File: src/rtl/mux_rr_arbiter_pkg.sv
// mux_arb_pkg: shared constants and FSM state type for the round-robin mux arbiter
package mux_arb_pkg;
  localparam int N_REQ = 64;
  localparam int SEL_W = 6;
  typedef enum logic {IDLE, BUSY} arb_state_t;
endpackage

File: src/rtl/mux_rr_arbiter_if.sv
// mux_arb_if: requester bus (req, release_i) and arbiter results (sel, gnt, grant_valid, timeout)
interface mux_arb_if import mux_arb_pkg::*; #(
  parameter int N = N_REQ,
  parameter int SEL_W = mux_arb_pkg::SEL_W
);
  logic [N-1:0] req;
  logic release_i;
  logic [SEL_W-1:0] sel;
  logic [N-1:0] gnt;
  logic grant_valid;
  logic timeout;
  modport master (output req, release_i, input sel, gnt, grant_valid, timeout);
  modport slave (input req, release_i, output sel, gnt, grant_valid, timeout);
endinterface

File: src/rtl/mux_rr_arbiter_pick.sv
// rr_pick: combinational first-set search from ptr_i with wrap; req_i, ptr_i -> idx_o, any_o
module rr_pick import mux_arb_pkg::*; #(
  parameter int N = N_REQ,
  parameter int SEL_W = mux_arb_pkg::SEL_W
) (
  input  logic [N-1:0]     req_i,
  input  logic [SEL_W-1:0] ptr_i,
  output logic [SEL_W-1:0] idx_o,
  output logic             any_o
);
  logic [N-1:0] rot;
  logic [SEL_W-1:0] off;
  logic [SEL_W:0] sum;
  always_comb begin
    rot = '0;
    off = '0;
    for (int i = 0; i < N; i++) rot[i] = req_i[(i + int'(ptr_i)) % N];
    for (int i = N - 1; i >= 0; i--) if (rot[i]) off = SEL_W'(i);
    sum = {1'b0, off} + {1'b0, ptr_i};
    idx_o = sum >= (SEL_W+1)'(N) ? SEL_W'(sum - (SEL_W+1)'(N)) : SEL_W'(sum);
  end
  assign any_o = |req_i;
endmodule

File: src/rtl/mux_rr_arbiter.sv
// mux_rr_arbiter: round-robin owner of a 64:1 mux; clk, rst_n (async low), bus.slave (req/release_i in, sel/gnt/grant_valid/timeout out)
module mux_rr_arbiter import mux_arb_pkg::*; #(
  parameter int N = N_REQ,
  parameter int SEL_W = mux_arb_pkg::SEL_W,
  parameter int MAX_HOLD = 16
) (
  input logic clk,
  input logic rst_n,
  mux_arb_if.slave bus
);
  localparam int HW = $clog2(MAX_HOLD);
  arb_state_t state_q, state_d;
  logic [SEL_W-1:0] ptr_q, ptr_d, sel_q, sel_d, pick_idx;
  logic [HW-1:0] hold_q, hold_d;
  logic [N-1:0] gnt_q, gnt_d;
  logic gv_q, gv_d, to_q, to_d, pick_any, owner_req, hold_max, end_grant;
  rr_pick #(.N(N), .SEL_W(SEL_W)) u_pick (
    .req_i(bus.req),
    .ptr_i(ptr_q),
    .idx_o(pick_idx),
    .any_o(pick_any)
  );
  assign owner_req = bus.req[sel_q];
  assign hold_max = hold_q == HW'(MAX_HOLD - 1);
  assign end_grant = state_q == BUSY && (bus.release_i || !owner_req || hold_max);
  always_ff @(posedge clk or negedge rst_n) begin
    if (!rst_n) begin
      state_q <= IDLE;
      ptr_q <= '0;
      hold_q <= '0;
      sel_q <= '0;
      gnt_q <= '0;
      gv_q <= 1'b0;
      to_q <= 1'b0;
    end else begin
      state_q <= state_d;
      ptr_q <= ptr_d;
      hold_q <= hold_d;
      sel_q <= sel_d;
      gnt_q <= gnt_d;
      gv_q <= gv_d;
      to_q <= to_d;
    end
  end
  always_comb state_d = state_q == IDLE ? (pick_any ? BUSY : IDLE) : (end_grant ? IDLE : BUSY);
  always_comb begin
    sel_d = state_q == IDLE && pick_any ? pick_idx : sel_q;
    gv_d = state_d == BUSY;
    gnt_d = gv_d ? N'(1) << sel_d : '0;
    to_d = end_grant && !bus.release_i && owner_req;
    ptr_d = end_grant ? (sel_q == SEL_W'(N - 1) ? '0 : sel_q + 1'b1) : ptr_q;
    hold_d = state_q == BUSY && !end_grant ? hold_q + 1'b1 : '0;
  end
  assign bus.sel = sel_q;
  assign bus.gnt = gnt_q;
  assign bus.grant_valid = gv_q;
  assign bus.timeout = to_q;
endmodule

File: src/flat_wrapper.sv
// flat-port wrapper written by rule: the top's interface ports become plain ports
module mux_rr_arbiter_flat import mux_arb_pkg::*;
#(
  parameter int N = N_REQ,
  parameter int SEL_W = mux_arb_pkg::SEL_W,
  parameter int MAX_HOLD = 16
)
  (clk, rst_n, bus_req, bus_release_i, bus_sel, bus_gnt, bus_grant_valid, bus_timeout);
  mux_arb_if #(.N(N), .SEL_W(SEL_W)) bus_i ();
  input logic clk;
  input logic rst_n;
  input wire logic [$bits(bus_i.req)-1:0] bus_req;
  input wire logic [$bits(bus_i.release_i)-1:0] bus_release_i;
  output wire logic [$bits(bus_i.sel)-1:0] bus_sel;
  output wire logic [$bits(bus_i.gnt)-1:0] bus_gnt;
  output wire logic [$bits(bus_i.grant_valid)-1:0] bus_grant_valid;
  output wire logic [$bits(bus_i.timeout)-1:0] bus_timeout;
  assign bus_i.req = bus_req;
  assign bus_i.release_i = bus_release_i;
  assign bus_sel = bus_i.sel;
  assign bus_gnt = bus_i.gnt;
  assign bus_grant_valid = bus_i.grant_valid;
  assign bus_timeout = bus_i.timeout;
  mux_rr_arbiter #(.N(N), .SEL_W(SEL_W), .MAX_HOLD(MAX_HOLD)) u_core (.clk(clk), .rst_n(rst_n), .bus(bus_i));
endmodule
File: config.mk
export PLATFORM = ihp-sg13g2
export DESIGN_NAME = mux_rr_arbiter_flat
export DESIGN_NICKNAME = d
export VERILOG_FILES = /design/src/rtl/mux_rr_arbiter_pkg.sv /design/src/rtl/mux_rr_arbiter_if.sv /design/src/rtl/mux_rr_arbiter_pick.sv /design/src/rtl/mux_rr_arbiter.sv /design/src/flat_wrapper.sv
export SDC_FILE = /design/constraint.sdc
export NUM_CORES = 1
export LEC_CHECK = 0
export ABC_AREA = 1
export BUFFER_PORTS_ARGS = -buffer_cell sg13g2_buf_4
export CAP_MARGIN = 20
export CORE_UTILIZATION = 45
export CTS_CLUSTER_DIAMETER = 120
export DETAILED_ROUTE_END_ITERATION = 10
export PLACE_DENSITY = 0.68
export SLEW_MARGIN = 5
export SYNTH_ARGS = -nofsm -noshare
export SYNTH_HDL_FRONTEND = slang
export SYNTH_HIERARCHICAL = 1
export SYNTH_SLANG_ARGS = --single-unit
export TNS_END_PERCENT = 10
File: constraint.sdc
create_clock -name clk -period 7.8 [get_ports clk]
set_clock_uncertainty 0.1 [all_clocks]
set_input_delay 1.56 -clock clk [delete_from_list [all_inputs] [get_ports clk]]
set_output_delay 1.56 -clock clk [all_outputs]
set_load 0.01 [all_outputs]
==> impl_table.tex, run 1 <==
\begin{tabular}{lr}
\hline
Metric & Value \\
\hline
\multicolumn{2}{l}{\textbf{Run status}} \\
Run status & finished, violations left \\
Failing checks & fanout limit \\
\multicolumn{2}{l}{\textbf{Synthesis}} \\
Area fraction in compound gates after synthesis & 13.79\% \\
Avg Cell Area, Syn & 10.65 um\^{}2 \\
XOR/XNOR Fraction of Synth Area & 3.213\% \\
Area of the mapped netlist & 0.01852 mm\^{}2 \\
Commonest cells in the synthesized netlist & nand2\_1 (385), nand3\_1 (256), o21ai\_1 (142), a21oi\_1 (127), nor2\_1 (120) \\
Top-count cell post-synth & nand2\_1 \\
Flop and latch count out of synthesis & 82 \\
Yosys top cell area share & 21.69\% \\
Post-Syn Nets & 1806 \\
Main combinational cell family by area after synthesis & simple AND/OR/NAND/NOR gates \\
Total of warnings raised by yosys & 5 \\
Fraction of the yosys area taken by sequential cells & 21.69\% \\
Dominant register cell in the synthesized netlist & dfrbpq\_1 \\
Cell taking the most area after synthesis & dfrbpq\_1 \\
Multiplexer share of the synthesized area & 1.959\% \\
Simple logic cell fraction of the synthesized area & 50.55\% \\
Count of cell types in the netlist & 30 \\
Biggest area contributors in the synthesized netlist & dfrbpq\_1 (22\%), nand2\_1 (15\%), nand3\_1 (13\%) \\
Instance count of the mapped netlist & 1739 \\
\multicolumn{2}{l}{\textbf{Clock network}} \\
Clock-pin slew of the registers on the worst-case setup and hold paths & 0.03 ns \\
Post-CTS Setup Inserts & 0 \\
CTS Hold Bufs & 0 \\
TritonCTS Buffers & 17 \\
Worst skew pair latency & 0.29 ns \\
CTS sink count & 82 \\
Clock tree from TritonCTS & built \\
H-Tree Depth & 4 \\
CTS Buffer Depth & 2 \\
Quantity of gates resized following cts & 0 \\
Clk Tree Root Cell & buf\_8 \\
\multicolumn{2}{l}{\textbf{Setup path}} \\
Slowest cell on the critical path & dfrbpq\_1 \\
Arrival time of the worst setup path & 6.64 ns \\
Setup CP Type & reg -> reg \\
Most Frequent Cell on Critical Path & nand2\_2 \\
Highest net fanout along the worst path & 8 \\
Category of the worst setup path launch point & flop \\
Kind of end point of the critical path & flop \\
Largest stage delay on the critical path & 0.37 ns \\
Required time worst endpoint & 7.86 ns \\
\multicolumn{2}{l}{\textbf{Route}} \\
Via density & 6.453 \\
Length of the first detailed-routing pass in iterations & 5 \\
Via Count & 12.57k \\
Number of DRC violations after detailed-routing iteration 0 & 928 \\
Remaining routing DRC violations & 0 \\
WL per Instance & 27.13 um \\
Drt total wl & 52850 um \\
Final antenna-violating net count & 0 \\
\multicolumn{2}{l}{\textbf{Flow run}} \\
Maxcap violations & 0 \\
\multicolumn{2}{l}{\textbf{GRT}} \\
Number of antenna violations at the first check in global routing & 0 \\
Number of global-route vias before repair & 11.77k \\
Pin count of the biggest net entering global routing & 17 \\
Global-route wire length before repair & 80740 um \\
Gr usage total & 12.13\% \\
Residual overflow from global routing & 0 \\
\multicolumn{2}{l}{\textbf{Floorplanning}} \\
Die Span Y & 237.9 um \\
Tap Count & 0 \\
Chip width & 237.9 um \\
Die ar. & 0.05658 mm\^{}2 \\
Ports placed on the boundary & 139 \\
Std-Cell Rows & 53 \\
Effective utilization at floorplan & 45.64\% \\
Core outline area & 0.04058 mm\^{}2 \\
\multicolumn{2}{l}{\textbf{Cells and area}} \\
Antenna fix cells & 0 \\
Fraction of final layout cells with drive strength greater than 1 & 13.40\% \\
Filler cell count in the final layout & 2484 \\
Area Overhead vs Synth & 15.26\% \\
Nets@finish & 2003 \\
\multicolumn{2}{l}{\textbf{STA}} \\
Achievable frequency & 152.1 MHz \\
Sum Neg Setup Slack & 0 ns \\
Crit share post-route & 84.29\% \\
Post-route minimum period & 6.574 ns \\
Setup repair after global routing missed its margin & no \\
Max-Slew Margin vs Limit & 83.07\% \\
Number of max-slew violations in the final report & 0 \\
Number of max-fanout violations in the final report & 1 \\
Finish-stage setup viols & 0 \\
Final Hold Violating Endpoints & 0 \\
Pin slew with the least headroom to its limit & 0.4245 ns \\
\multicolumn{2}{l}{\textbf{Placement}} \\
Post-detail-place hpwl & 45090 um \\
Final Wtd Congestion & 0.5630 \\
\# port buffers & 138 \\
\multicolumn{2}{l}{\textbf{Hold path}} \\
Worst hold path type & reg -> reg \\
\hline
\end{tabular}
final cells by class:
class	instances	area, um^2	area share (%)
multi-input cells	1445	12880	60.31
flip-flops and latches	82	4017	18.82
repair buffers	260	2889	13.53
clock buffers	17	749.3	3.510
inverters	130	742.1	3.476
clock inverters	14	76.20	0.3570
worst max-delay path, delay by kind of cell (launching register included):
kind	cells	cell delay, ns
buffers and inverters	10	1.72
AND/OR/NAND/NOR	75	3.91
flip-flops	1	0.37
AO/OA/AOI/OAI	4	0.44
flip-flops by register name, indices dropped and copies added, names as in the netlist:
| name | flops |
|---|---|
| u_core/hold_q | 4 |
| u_core/bus.sel | 6 |
| u_core/ptr_q | 6 |
| u_core/bus.timeout | 1 |
| u_core/bus.grant_valid | 1 |
| u_core/bus.gnt | 64 |
layer usage:
layer | wire [um] | vias to the layer above | GRT usage, %
Metal5 | 398 | - | 0.2415
Metal4 | 3414 | 30 | 0.4872
Metal3 | 23780 | 587 | 19.46
Metal2 | 25260 | 5799 | 29.36
Metal1 | - | 6154 | -
cells in the final DEF (no fill, tap or decap):
master,Yosys,final
nand2_1,385,385
nand3_1,256,256
o21ai_1,142,142
buf_4,5,138
inv_1,117,131
a21oi_1,127,127
buf_1,36,122
nor2_1,120,120
nand2_2,88,88
nor2b_1,85,85
dfrbpq_1,82,82
and2_1,72,72
nand2b_1,43,43
xnor2_1,38,38
mux2_1,20,20
nor3_1,17,17
buf_16,1,16
nor4_1,16,16
inv_2,10,10
a21o_1,9,9
nand4_1,7,7
and3_1,7,7
nor2_2,5,5
inv_4,3,3
xor2_1,3,3
or2_1,3,3
buf_8,10,1
nand3b_1,1,1
or4_1,1,1
through the flow:
stage	setup WS, ns	cells	utilization [%]	hold WS, ns	area, um^2
floorplan	1.955	1739	-	0.1589	18520
global placement	1.154	1917	50.57	0.1770	20520
detailed placement	1.015	1917	50.57	0.1767	20520
CTS	1.318	1948	52.61	0.1856	21350
global route	0.5451	1948	52.61	0.2060	21350
finish	1.226	1948	52.61	0.1859	21350
logic make-up after synthesis:
family          Yosys count
simple gates           1106
buf+inv                 212
compound gates          278
flops                    82
xor+xnor                 41
mux                      20
final timing paths:
kind	startpoint	cells past startpoint	slack, ns	endpoint
max in group asynchronous	rst_n	6	5.02	u_core/ptr_q[2]
setup reg to reg	u_core/ptr_q[0]	89	1.23	u_core/bus.gnt[30]
min in group asynchronous	rst_n	1	1.36	u_core/bus.gnt[38]
setup / recovery	u_core/ptr_q[0]	89	1.23	u_core/bus.gnt[30]
hold reg to reg	u_core/hold_q[0]	1	0.19	u_core/hold_q[0]
hold / removal	u_core/hold_q[0]	1	0.19	u_core/hold_q[0]
Power of run 1 is not shown: default switching activity piles up to over one toggle a cycle in this logic, so the estimate is an artifact.
==> inputs of run 2 (changes only) <==
- ABC_AREA: 1 -> 0
- clock period: 7.8 -> 5.35 ns (I/O delays scaled with it)
==> run 2 against run 1 <==
Hold slack better by 0.0090 ns; the run still ends with fanout limit unresolved; non-clock buffer count is 44 higher; synthesized area is 46% higher; design area is 28% higher; synthesized cell count is 0.12% higher; via count is 15% higher; core utilization is 6.2 points lower; register-to-register slack worse by 0.87 ns.
==> impl_table.tex, run 2 <==
\begin{tabular}{lr}
\hline
Metric & Value \\
\hline
\multicolumn{2}{l}{\textbf{Run status}} \\
Run status & finished, violations left \\
Failing checks & fanout limit \\
\multicolumn{2}{l}{\textbf{Placement}} \\
\# placed instances & 1776 \\
Final Wtd Congestion & 0.6028 \\
Instance area after placement & 0.02659 mm\^{}2 \\
\# port buffers & 138 \\
Post-detail-place hpwl & 62000 um \\
\multicolumn{2}{l}{\textbf{Synthesis}} \\
Top-count cell post-synth & mux2\_1 \\
Yosys top cell area share & 20.89\% \\
Commonest cells in the synthesized netlist & mux2\_1 (162), nor2\_1 (151), mux4\_1 (148), buf\_1 (110), nand2\_1 (85) \\
Cell taking the most area after synthesis & mux4\_1 \\
Count of cell types in the netlist & 44 \\
Dominant register cell in the synthesized netlist & dfrbpq\_1 \\
Fraction of the yosys area taken by sequential cells & 14.88\% \\
Total of warnings raised by yosys & 5 \\
Biggest area contributors in the synthesized netlist & mux4\_1 (21\%), dfrbpq\_1 (15\%), mux2\_1 (11\%) \\
Flop and latch count out of synthesis & 82 \\
Avg Cell Area, Syn & 15.51 um\^{}2 \\
Instance count of the mapped netlist & 1741 \\
Post-Syn Nets & 1808 \\
Area of the mapped netlist & 0.02700 mm\^{}2 \\
\multicolumn{2}{l}{\textbf{Floorplanning}} \\
Std-Cell Rows & 64 \\
Tap Count & 0 \\
Core outline area & 0.05911 mm\^{}2 \\
Chip width & 280.0 um \\
Ports placed on the boundary & 139 \\
Effective utilization at floorplan & 45.68\% \\
Die ar. & 0.07837 mm\^{}2 \\
Die Span Y & 280.0 um \\
\multicolumn{2}{l}{\textbf{Setup path}} \\
Slowest cell on the critical path & xnor2\_1 \\
Setup CP Type & reg -> reg \\
Total buffers and inverters traversed by the critical path & 3 \\
Arrival time of the worst setup path & 5.04 ns \\
Reg2reg setup slack & 0.36 ns \\
Category of the worst setup path launch point & flop \\
Highest net fanout along the worst path & 8 \\
Most Frequent Cell on Critical Path & mux2\_1 \\
Critical path, cell by cell & buf\_1 > buf\_1 > and2\_1 > xnor2\_1 > buf\_2 > mux2\_1 > mux2\_1 > mux4\_1 > nor4\_1 > o21ai\_1 > a21o\_1 > a221oi\_1 > a21o\_1 > and3\_2 > or3\_1 > a221oi\_1 > nor4\_2 > mux2\_1 > and4\_1 > a22oi\_1 > nor2\_1 \\
Category of cells accounting for the largest share of critical-path delay & simple AND/OR/NAND/NOR gates \\
Largest stage delay on the critical path & 0.41 ns \\
Kind of end point of the critical path & flop \\
Required time worst endpoint & 5.40 ns \\
\multicolumn{2}{l}{\textbf{Flow run}} \\
Maxcap violations & 0 \\
\multicolumn{2}{l}{\textbf{STA}} \\
Setup repair after global routing missed its margin & no \\
Max-Slew Margin vs Limit & 72.56\% \\
Finish-stage setup viols & 0 \\
Post-route minimum period & 4.990 ns \\
Number of max-fanout violations in the final report & 1 \\
Achievable frequency & 200.4 MHz \\
Crit share post-route & 93.27\% \\
Number of max-slew violations in the final report & 0 \\
Final Hold Violating Endpoints & 0 \\
Sum Neg Setup Slack & 0 ns \\
Pin slew with the least headroom to its limit & 0.6880 ns \\
\multicolumn{2}{l}{\textbf{Cells and area}} \\
Area Overhead vs Synth & 1.599\% \\
Combined area of the multi-input logic cells & 0.01892 mm\^{}2 \\
Finished layout cell area & 0.02743 mm\^{}2 \\
Post-layout instance count excluding filler cells & 1808 \\
Area taken by flip-flops and latches & 0.004017 mm\^{}2 \\
Antenna fix cells & 0 \\
Filler cell count in the final layout & 3497 \\
Max reg flops & 64 \\
Share of the core filled with cells & 46.41\% \\
Fraction of final layout cells with drive strength greater than 1 & 13.77\% \\
Nets@finish & 1863 \\
Most frequent standard cell in the layout excluding fill and tap cells & mux2\_1 \\
Commonest cells after routing, fill and taps aside & mux2\_1 (162), buf\_1 (158), nor2\_1 (151), mux4\_1 (148), buf\_4 (138) \\
\multicolumn{2}{l}{\textbf{GRT}} \\
Global routing usage on Metal3 & 19.44\% \\
Number of antenna violations at the first check in global routing & 0 \\
Metal4 track demand over resource & 1.650\% \\
Gr usage total & 11.99\% \\
Most Crowded Layer GR & Metal2 \\
Number of global-route vias before repair & 13.89k \\
Global-route wire length before repair & 107300 um \\
Residual overflow from global routing & 0 \\
Global-route track usage on Metal2 & 27.77\% \\
Pin count of the biggest net entering global routing & 17 \\
\multicolumn{2}{l}{\textbf{Route}} \\
Metal2 wire length & 32980 um \\
Drt total wl & 73930 um \\
WL per Instance & 40.89 um \\
Final antenna-violating net count & 0 \\
Length of the first detailed-routing pass in iterations & 5 \\
Number of DRC violations after detailed-routing iteration 0 & 1367 \\
Via density & 8.024 \\
Remaining routing DRC violations & 0 \\
Total length of routed Metal3 wires & 33260 um \\
Via Count & 14.51k \\
Metal4 Routed Length & 7463 um \\
\multicolumn{2}{l}{\textbf{Clock network}} \\
TritonCTS Buffers & 17 \\
H-Tree Depth & 4 \\
Clock tree from TritonCTS & built \\
CTS Buffer Depth & 2 \\
CTS sink count & 82 \\
Worst skew pair latency & 0.29 ns \\
Clock-pin slew of the registers on the worst-case setup and hold paths & 0.03 ns \\
CTS Hold Bufs & 0 \\
Clk Tree Root Cell & buf\_8 \\
\multicolumn{2}{l}{\textbf{Hold path}} \\
Worst hold path type & reg -> reg \\
\hline
\end{tabular}
[run 2: cell types whose count changed after synthesis, sizes merged, moves of 41 or more]
cell / previous run / this run
nand3: 256 / 49
a21oi: 127 / 73
mux2: 20 / 183
inv: 130 / 79
o21ai: 142 / 66
a22oi: 0 / 41
mux4: 0 / 148
nand2: 473 / 90
a221oi: 0 / 41
buf: 82 / 268
[run 2: cells by family after synthesis]
| group | after synthesis | synth area share, % |
|---|---|---|
| multiplexers | 331 | 33.33 |
| XOR/XNOR | 58 | 3.118 |
| AND/OR/NAND/NOR | 675 | 23.57 |
| buffers and inverters | 347 | 15.07 |
| flip-flops | 82 | 14.88 |
| AO/OA/AOI/OAI | 248 | 10.03 |
[run 2: path summary, 6_finish.rpt]
kind,startpoint,to,depth (start not counted)
max,u_core/ptr_q[1],u_core/bus.gnt[56],21
min,u_core/hold_q[3],u_core/hold_q[3],2
max reg2reg,u_core/ptr_q[1],u_core/bus.gnt[56],21
min reg2reg,u_core/hold_q[3],u_core/hold_q[3],2
max in group asynchronous,rst_n,u_core/bus.sel[0],4
min in group asynchronous,rst_n,u_core/bus.gnt[40],1
[run 2: area by class of cell]
| cell class | count | share of cell area [%] |
|---|---|---|
| clock inverter | 14 | 0.2778 |
| sequential | 82 | 14.64 |
| inverter | 79 | 1.634 |
| clock buffer | 17 | 2.732 |
| timing repair buffer | 304 | 11.75 |
| multi-input combinational | 1312 | 68.97 |
[run 2: stage by stage]
step	worst slack [ns]	hold slack, ns
floorplan	1.067	0.1693
global placement	0.3926	0.1811
detailed placement	0.3511	0.1847
CTS	0.3473	0.1932
global route	0.03410	0.2126
finish	0.3600	0.1948
[run 2: metal layers]
metal	share of wire, %	vias up
Metal1	-	6596
Metal2	45	6954
Metal5	0.30	-
Metal4	10	29
Metal3	45	928
[run 2: timing repair]
item | 4_1_cts | 5_1_grt
setup buffers | 0 | 1
resized for setup | 0 | 1
setup endpoints to repair | 0 | 24
hold endpoints to repair | 0 | 0
[run 2: worst reg2reg max path: stages (launching register included)]
cell and delay [ns]:
dfrbpq_1 0.29, buf_1 0.21, buf_1 0.21, and2_1 0.21
xnor2_1 0.41, buf_2 0.28, mux2_1 0.23, mux2_1 0.15
mux4_1 0.26, nor4_1 0.22, o21ai_1 0.09, a21o_1 0.13
a221oi_1 0.31, a21o_1 0.20, and3_2 0.15, or3_1 0.12
a221oi_1 0.11, nor4_2 0.33, mux2_1 0.28, and4_1 0.20
a22oi_1 0.21, nor2_1 0.14
Power of run 2 is left out for the same reason.
==> inputs of run 3 (changes only) <==
- PLACE_DENSITY: 0.68 -> 0.64
==> run 3 against run 2 <==
The flow still finishes with violations (fanout limit); register-to-register slack got worse by 0.04 ns; cell count rose by 0.50%; routed wire length rose by 0.98%; worst setup slack got worse by 0.041 ns; core utilization rose by 0.098 points; fmax fell by 0.82%; highest routed layer unchanged.
==> impl_table.tex, run 3 (synthesis results as in run 2) <==
\begin{tabular}{lr}
\hline
Metric & Value \\
\hline
\multicolumn{2}{l}{\textbf{GRT}} \\
Gr usage total & 12.07\% \\
Pin count of the biggest net entering global routing & 17 \\
Number of antenna violations at the first check in global routing & 0 \\
Number of global-route vias before repair & 13.80k \\
Residual overflow from global routing & 0 \\
Global-route wire length before repair & 107700 um \\
\multicolumn{2}{l}{\textbf{Setup path}} \\
Source of the critical timing path & u\_core/ptr\_q[0] \\
CP endpoint & u\_core/bus.gnt[45] \\
Endpoint of the worst-slack reg-to-reg timing path & u\_core/bus.gnt[45] \\
Category of cells accounting for the largest share of critical-path delay & simple AND/OR/NAND/NOR gates \\
Total buffers and inverters traversed by the critical path & 4 \\
Reg2reg setup slack & 0.32 ns \\
Kind of end point of the critical path & flop \\
Slowest cell on the critical path & nor4\_2 \\
Required time worst endpoint & 5.40 ns \\
Arrival time of the worst setup path & 5.08 ns \\
Most Frequent Cell on Critical Path & a221oi\_1 \\
Depth of the critical timing path with buffers and inverters included & 24 \\
Number of cells traversed by the worst register-to-register path & 24 \\
Setup CP Type & reg -> reg \\
Start of the worst register-to-register path & u\_core/ptr\_q[0] \\
Largest stage delay on the critical path & 0.31 ns \\
Category of the worst setup path launch point & flop \\
Critical path, cell by cell & buf\_2 > buf\_1 > buf\_1 > buf\_1 > mux2\_1 > mux4\_1 > a221oi\_1 > and4\_1 > and2\_1 > or2\_1 > nand3\_1 > and4\_1 > o21ai\_1 > a221oi\_1 > or2\_2 > a221oi\_1 > or3\_1 > a221oi\_1 > nor4\_2 > mux2\_1 > nand2\_1 > nor4\_1 > a22oi\_1 > nor2\_1 \\
Highest net fanout along the worst path & 8 \\
\multicolumn{2}{l}{\textbf{Floorplanning}} \\
Die Span Y & 280.0 um \\
Tap Count & 0 \\
Effective utilization at floorplan & 45.68\% \\
Std-Cell Rows & 64 \\
Core outline area & 0.05911 mm\^{}2 \\
Die ar. & 0.07837 mm\^{}2 \\
Ports placed on the boundary & 139 \\
Chip width & 280.0 um \\
\multicolumn{2}{l}{\textbf{Cells and area}} \\
Fraction of final layout cells with drive strength greater than 1 & 13.59\% \\
Antenna fix cells & 0 \\
Max reg flops & 64 \\
Most frequent standard cell in the layout excluding fill and tap cells & buf\_1 \\
Nets@finish & 1872 \\
Commonest cells after routing, fill and taps aside & buf\_1 (168), mux2\_1 (162), nor2\_1 (151), mux4\_1 (148), buf\_4 (138) \\
Share of the core filled with cells & 46.51\% \\
Area Overhead vs Synth & 1.814\% \\
Filler cell count in the final layout & 3526 \\
\multicolumn{2}{l}{\textbf{Clock network}} \\
Clock-pin slew of the registers on the worst-case setup and hold paths & 0.03 ns \\
Clk Tree Root Cell & buf\_8 \\
TritonCTS Buffers & 17 \\
Quantity of gates resized following cts & 0 \\
CTS sink count & 82 \\
H-Tree Depth & 4 \\
CTS Buffer Depth & 2 \\
CTS Hold Bufs & 0 \\
Post-CTS Setup Inserts & 0 \\
Clock tree from TritonCTS & built \\
Worst skew pair latency & 0.29 ns \\
\multicolumn{2}{l}{\textbf{STA}} \\
Final Hold Violating Endpoints & 0 \\
Post-Route Hold Slack & 0.2026 ns \\
Finish-stage setup viols & 0 \\
Crit share post-route & 94.04\% \\
Post-route minimum period & 5.031 ns \\
Number of max-slew violations in the final report & 0 \\
Max-Slew Margin vs Limit & 70.82\% \\
Final worst-path setup slack & 0.3188 ns \\
Setup repair after global routing missed its margin & no \\
Sum Neg Setup Slack & 0 ns \\
Number of max-fanout violations in the final report & 1 \\
Pin slew with the least headroom to its limit & 0.7316 ns \\
Achievable frequency & 198.8 MHz \\
\multicolumn{2}{l}{\textbf{Placement}} \\
Worst-case setup slack after placement & 0.2660 ns \\
\# port buffers & 138 \\
Final Wtd Congestion & 0.5930 \\
Post-detail-place hpwl & 62750 um \\
\multicolumn{2}{l}{\textbf{Route}} \\
Remaining routing DRC violations & 0 \\
Via density & 7.930 \\
Final antenna-violating net count & 0 \\
Via Count & 14.41k \\
Drt total wl & 74650 um \\
WL per Instance & 41.08 um \\
Length of the first detailed-routing pass in iterations & 5 \\
Number of DRC violations after detailed-routing iteration 0 & 1303 \\
\multicolumn{2}{l}{\textbf{Run status}} \\
Failing checks & fanout limit \\
Run status & finished, violations left \\
\multicolumn{2}{l}{\textbf{Hold path}} \\
Worst hold path type & reg -> reg \\
\multicolumn{2}{l}{\textbf{Flow run}} \\
Maxcap violations & 0 \\
\hline
\end{tabular}
[run 3: cell types whose count changed in the layout (fill, tap and decap cells not counted)]
cell	delta
a21oi_1	+1
a21oi_2	-1
buf_1	+10
buf_2	-1
[run 3: area by class of cell]
| type | instances | area [um^2] | share of cell area [%] |
|---|---|---|---|
| clock buffers | 17 | 749.3 | 2.726 |
| clock inverters | 14 | 76.20 | 0.2772 |
| inverters | 79 | 448.2 | 1.630 |
| multi-input cells | 1312 | 18910 | 68.80 |
| flip-flops and latches | 82 | 4017 | 14.61 |
| repair buffers | 313 | 3286 | 11.95 |
[run 3: how the worst min path moves through the flow]
stage | depth (start not counted) | end | slack [ns] | from
finish | 1 | u_core/hold_q[0] | 0.20 | u_core/hold_q[0]
global route | 2 | u_core/hold_q[3] | 0.22 | u_core/hold_q[3]
CTS | 2 | u_core/hold_q[3] | 0.20 | u_core/hold_q[3]
detailed placement | 2 | u_core/hold_q[3] | 0.19 | u_core/hold_q[3]
global placement | 1 | u_core/hold_q[0] | 0.18 | u_core/hold_q[0]
floorplan | 2 | u_core/hold_q[3] | 0.17 | u_core/hold_q[3]
[run 3: per-layer routing]
metal / up-vias / routed length, um / global-route usage (%)
Metal4: 18 / 6231 / 1.135
Metal2: 6968 / 33490 / 27.56
Metal5: - / 223 / 0.07542
Metal1: 6631 / - / -
Metal3: 792 / 34700 / 20.24
[run 3: per-stage QoR]
stage | cell area (um^2) | instances
after CTS | 27490 | 1817
final | 27490 | 1817
after global routing | 27490 | 1817
after floorplan | 27000 | 1741
after global placement | 26660 | 1786
after detailed placement | 26660 | 1786
Power of run 3 is left out for the same reason.
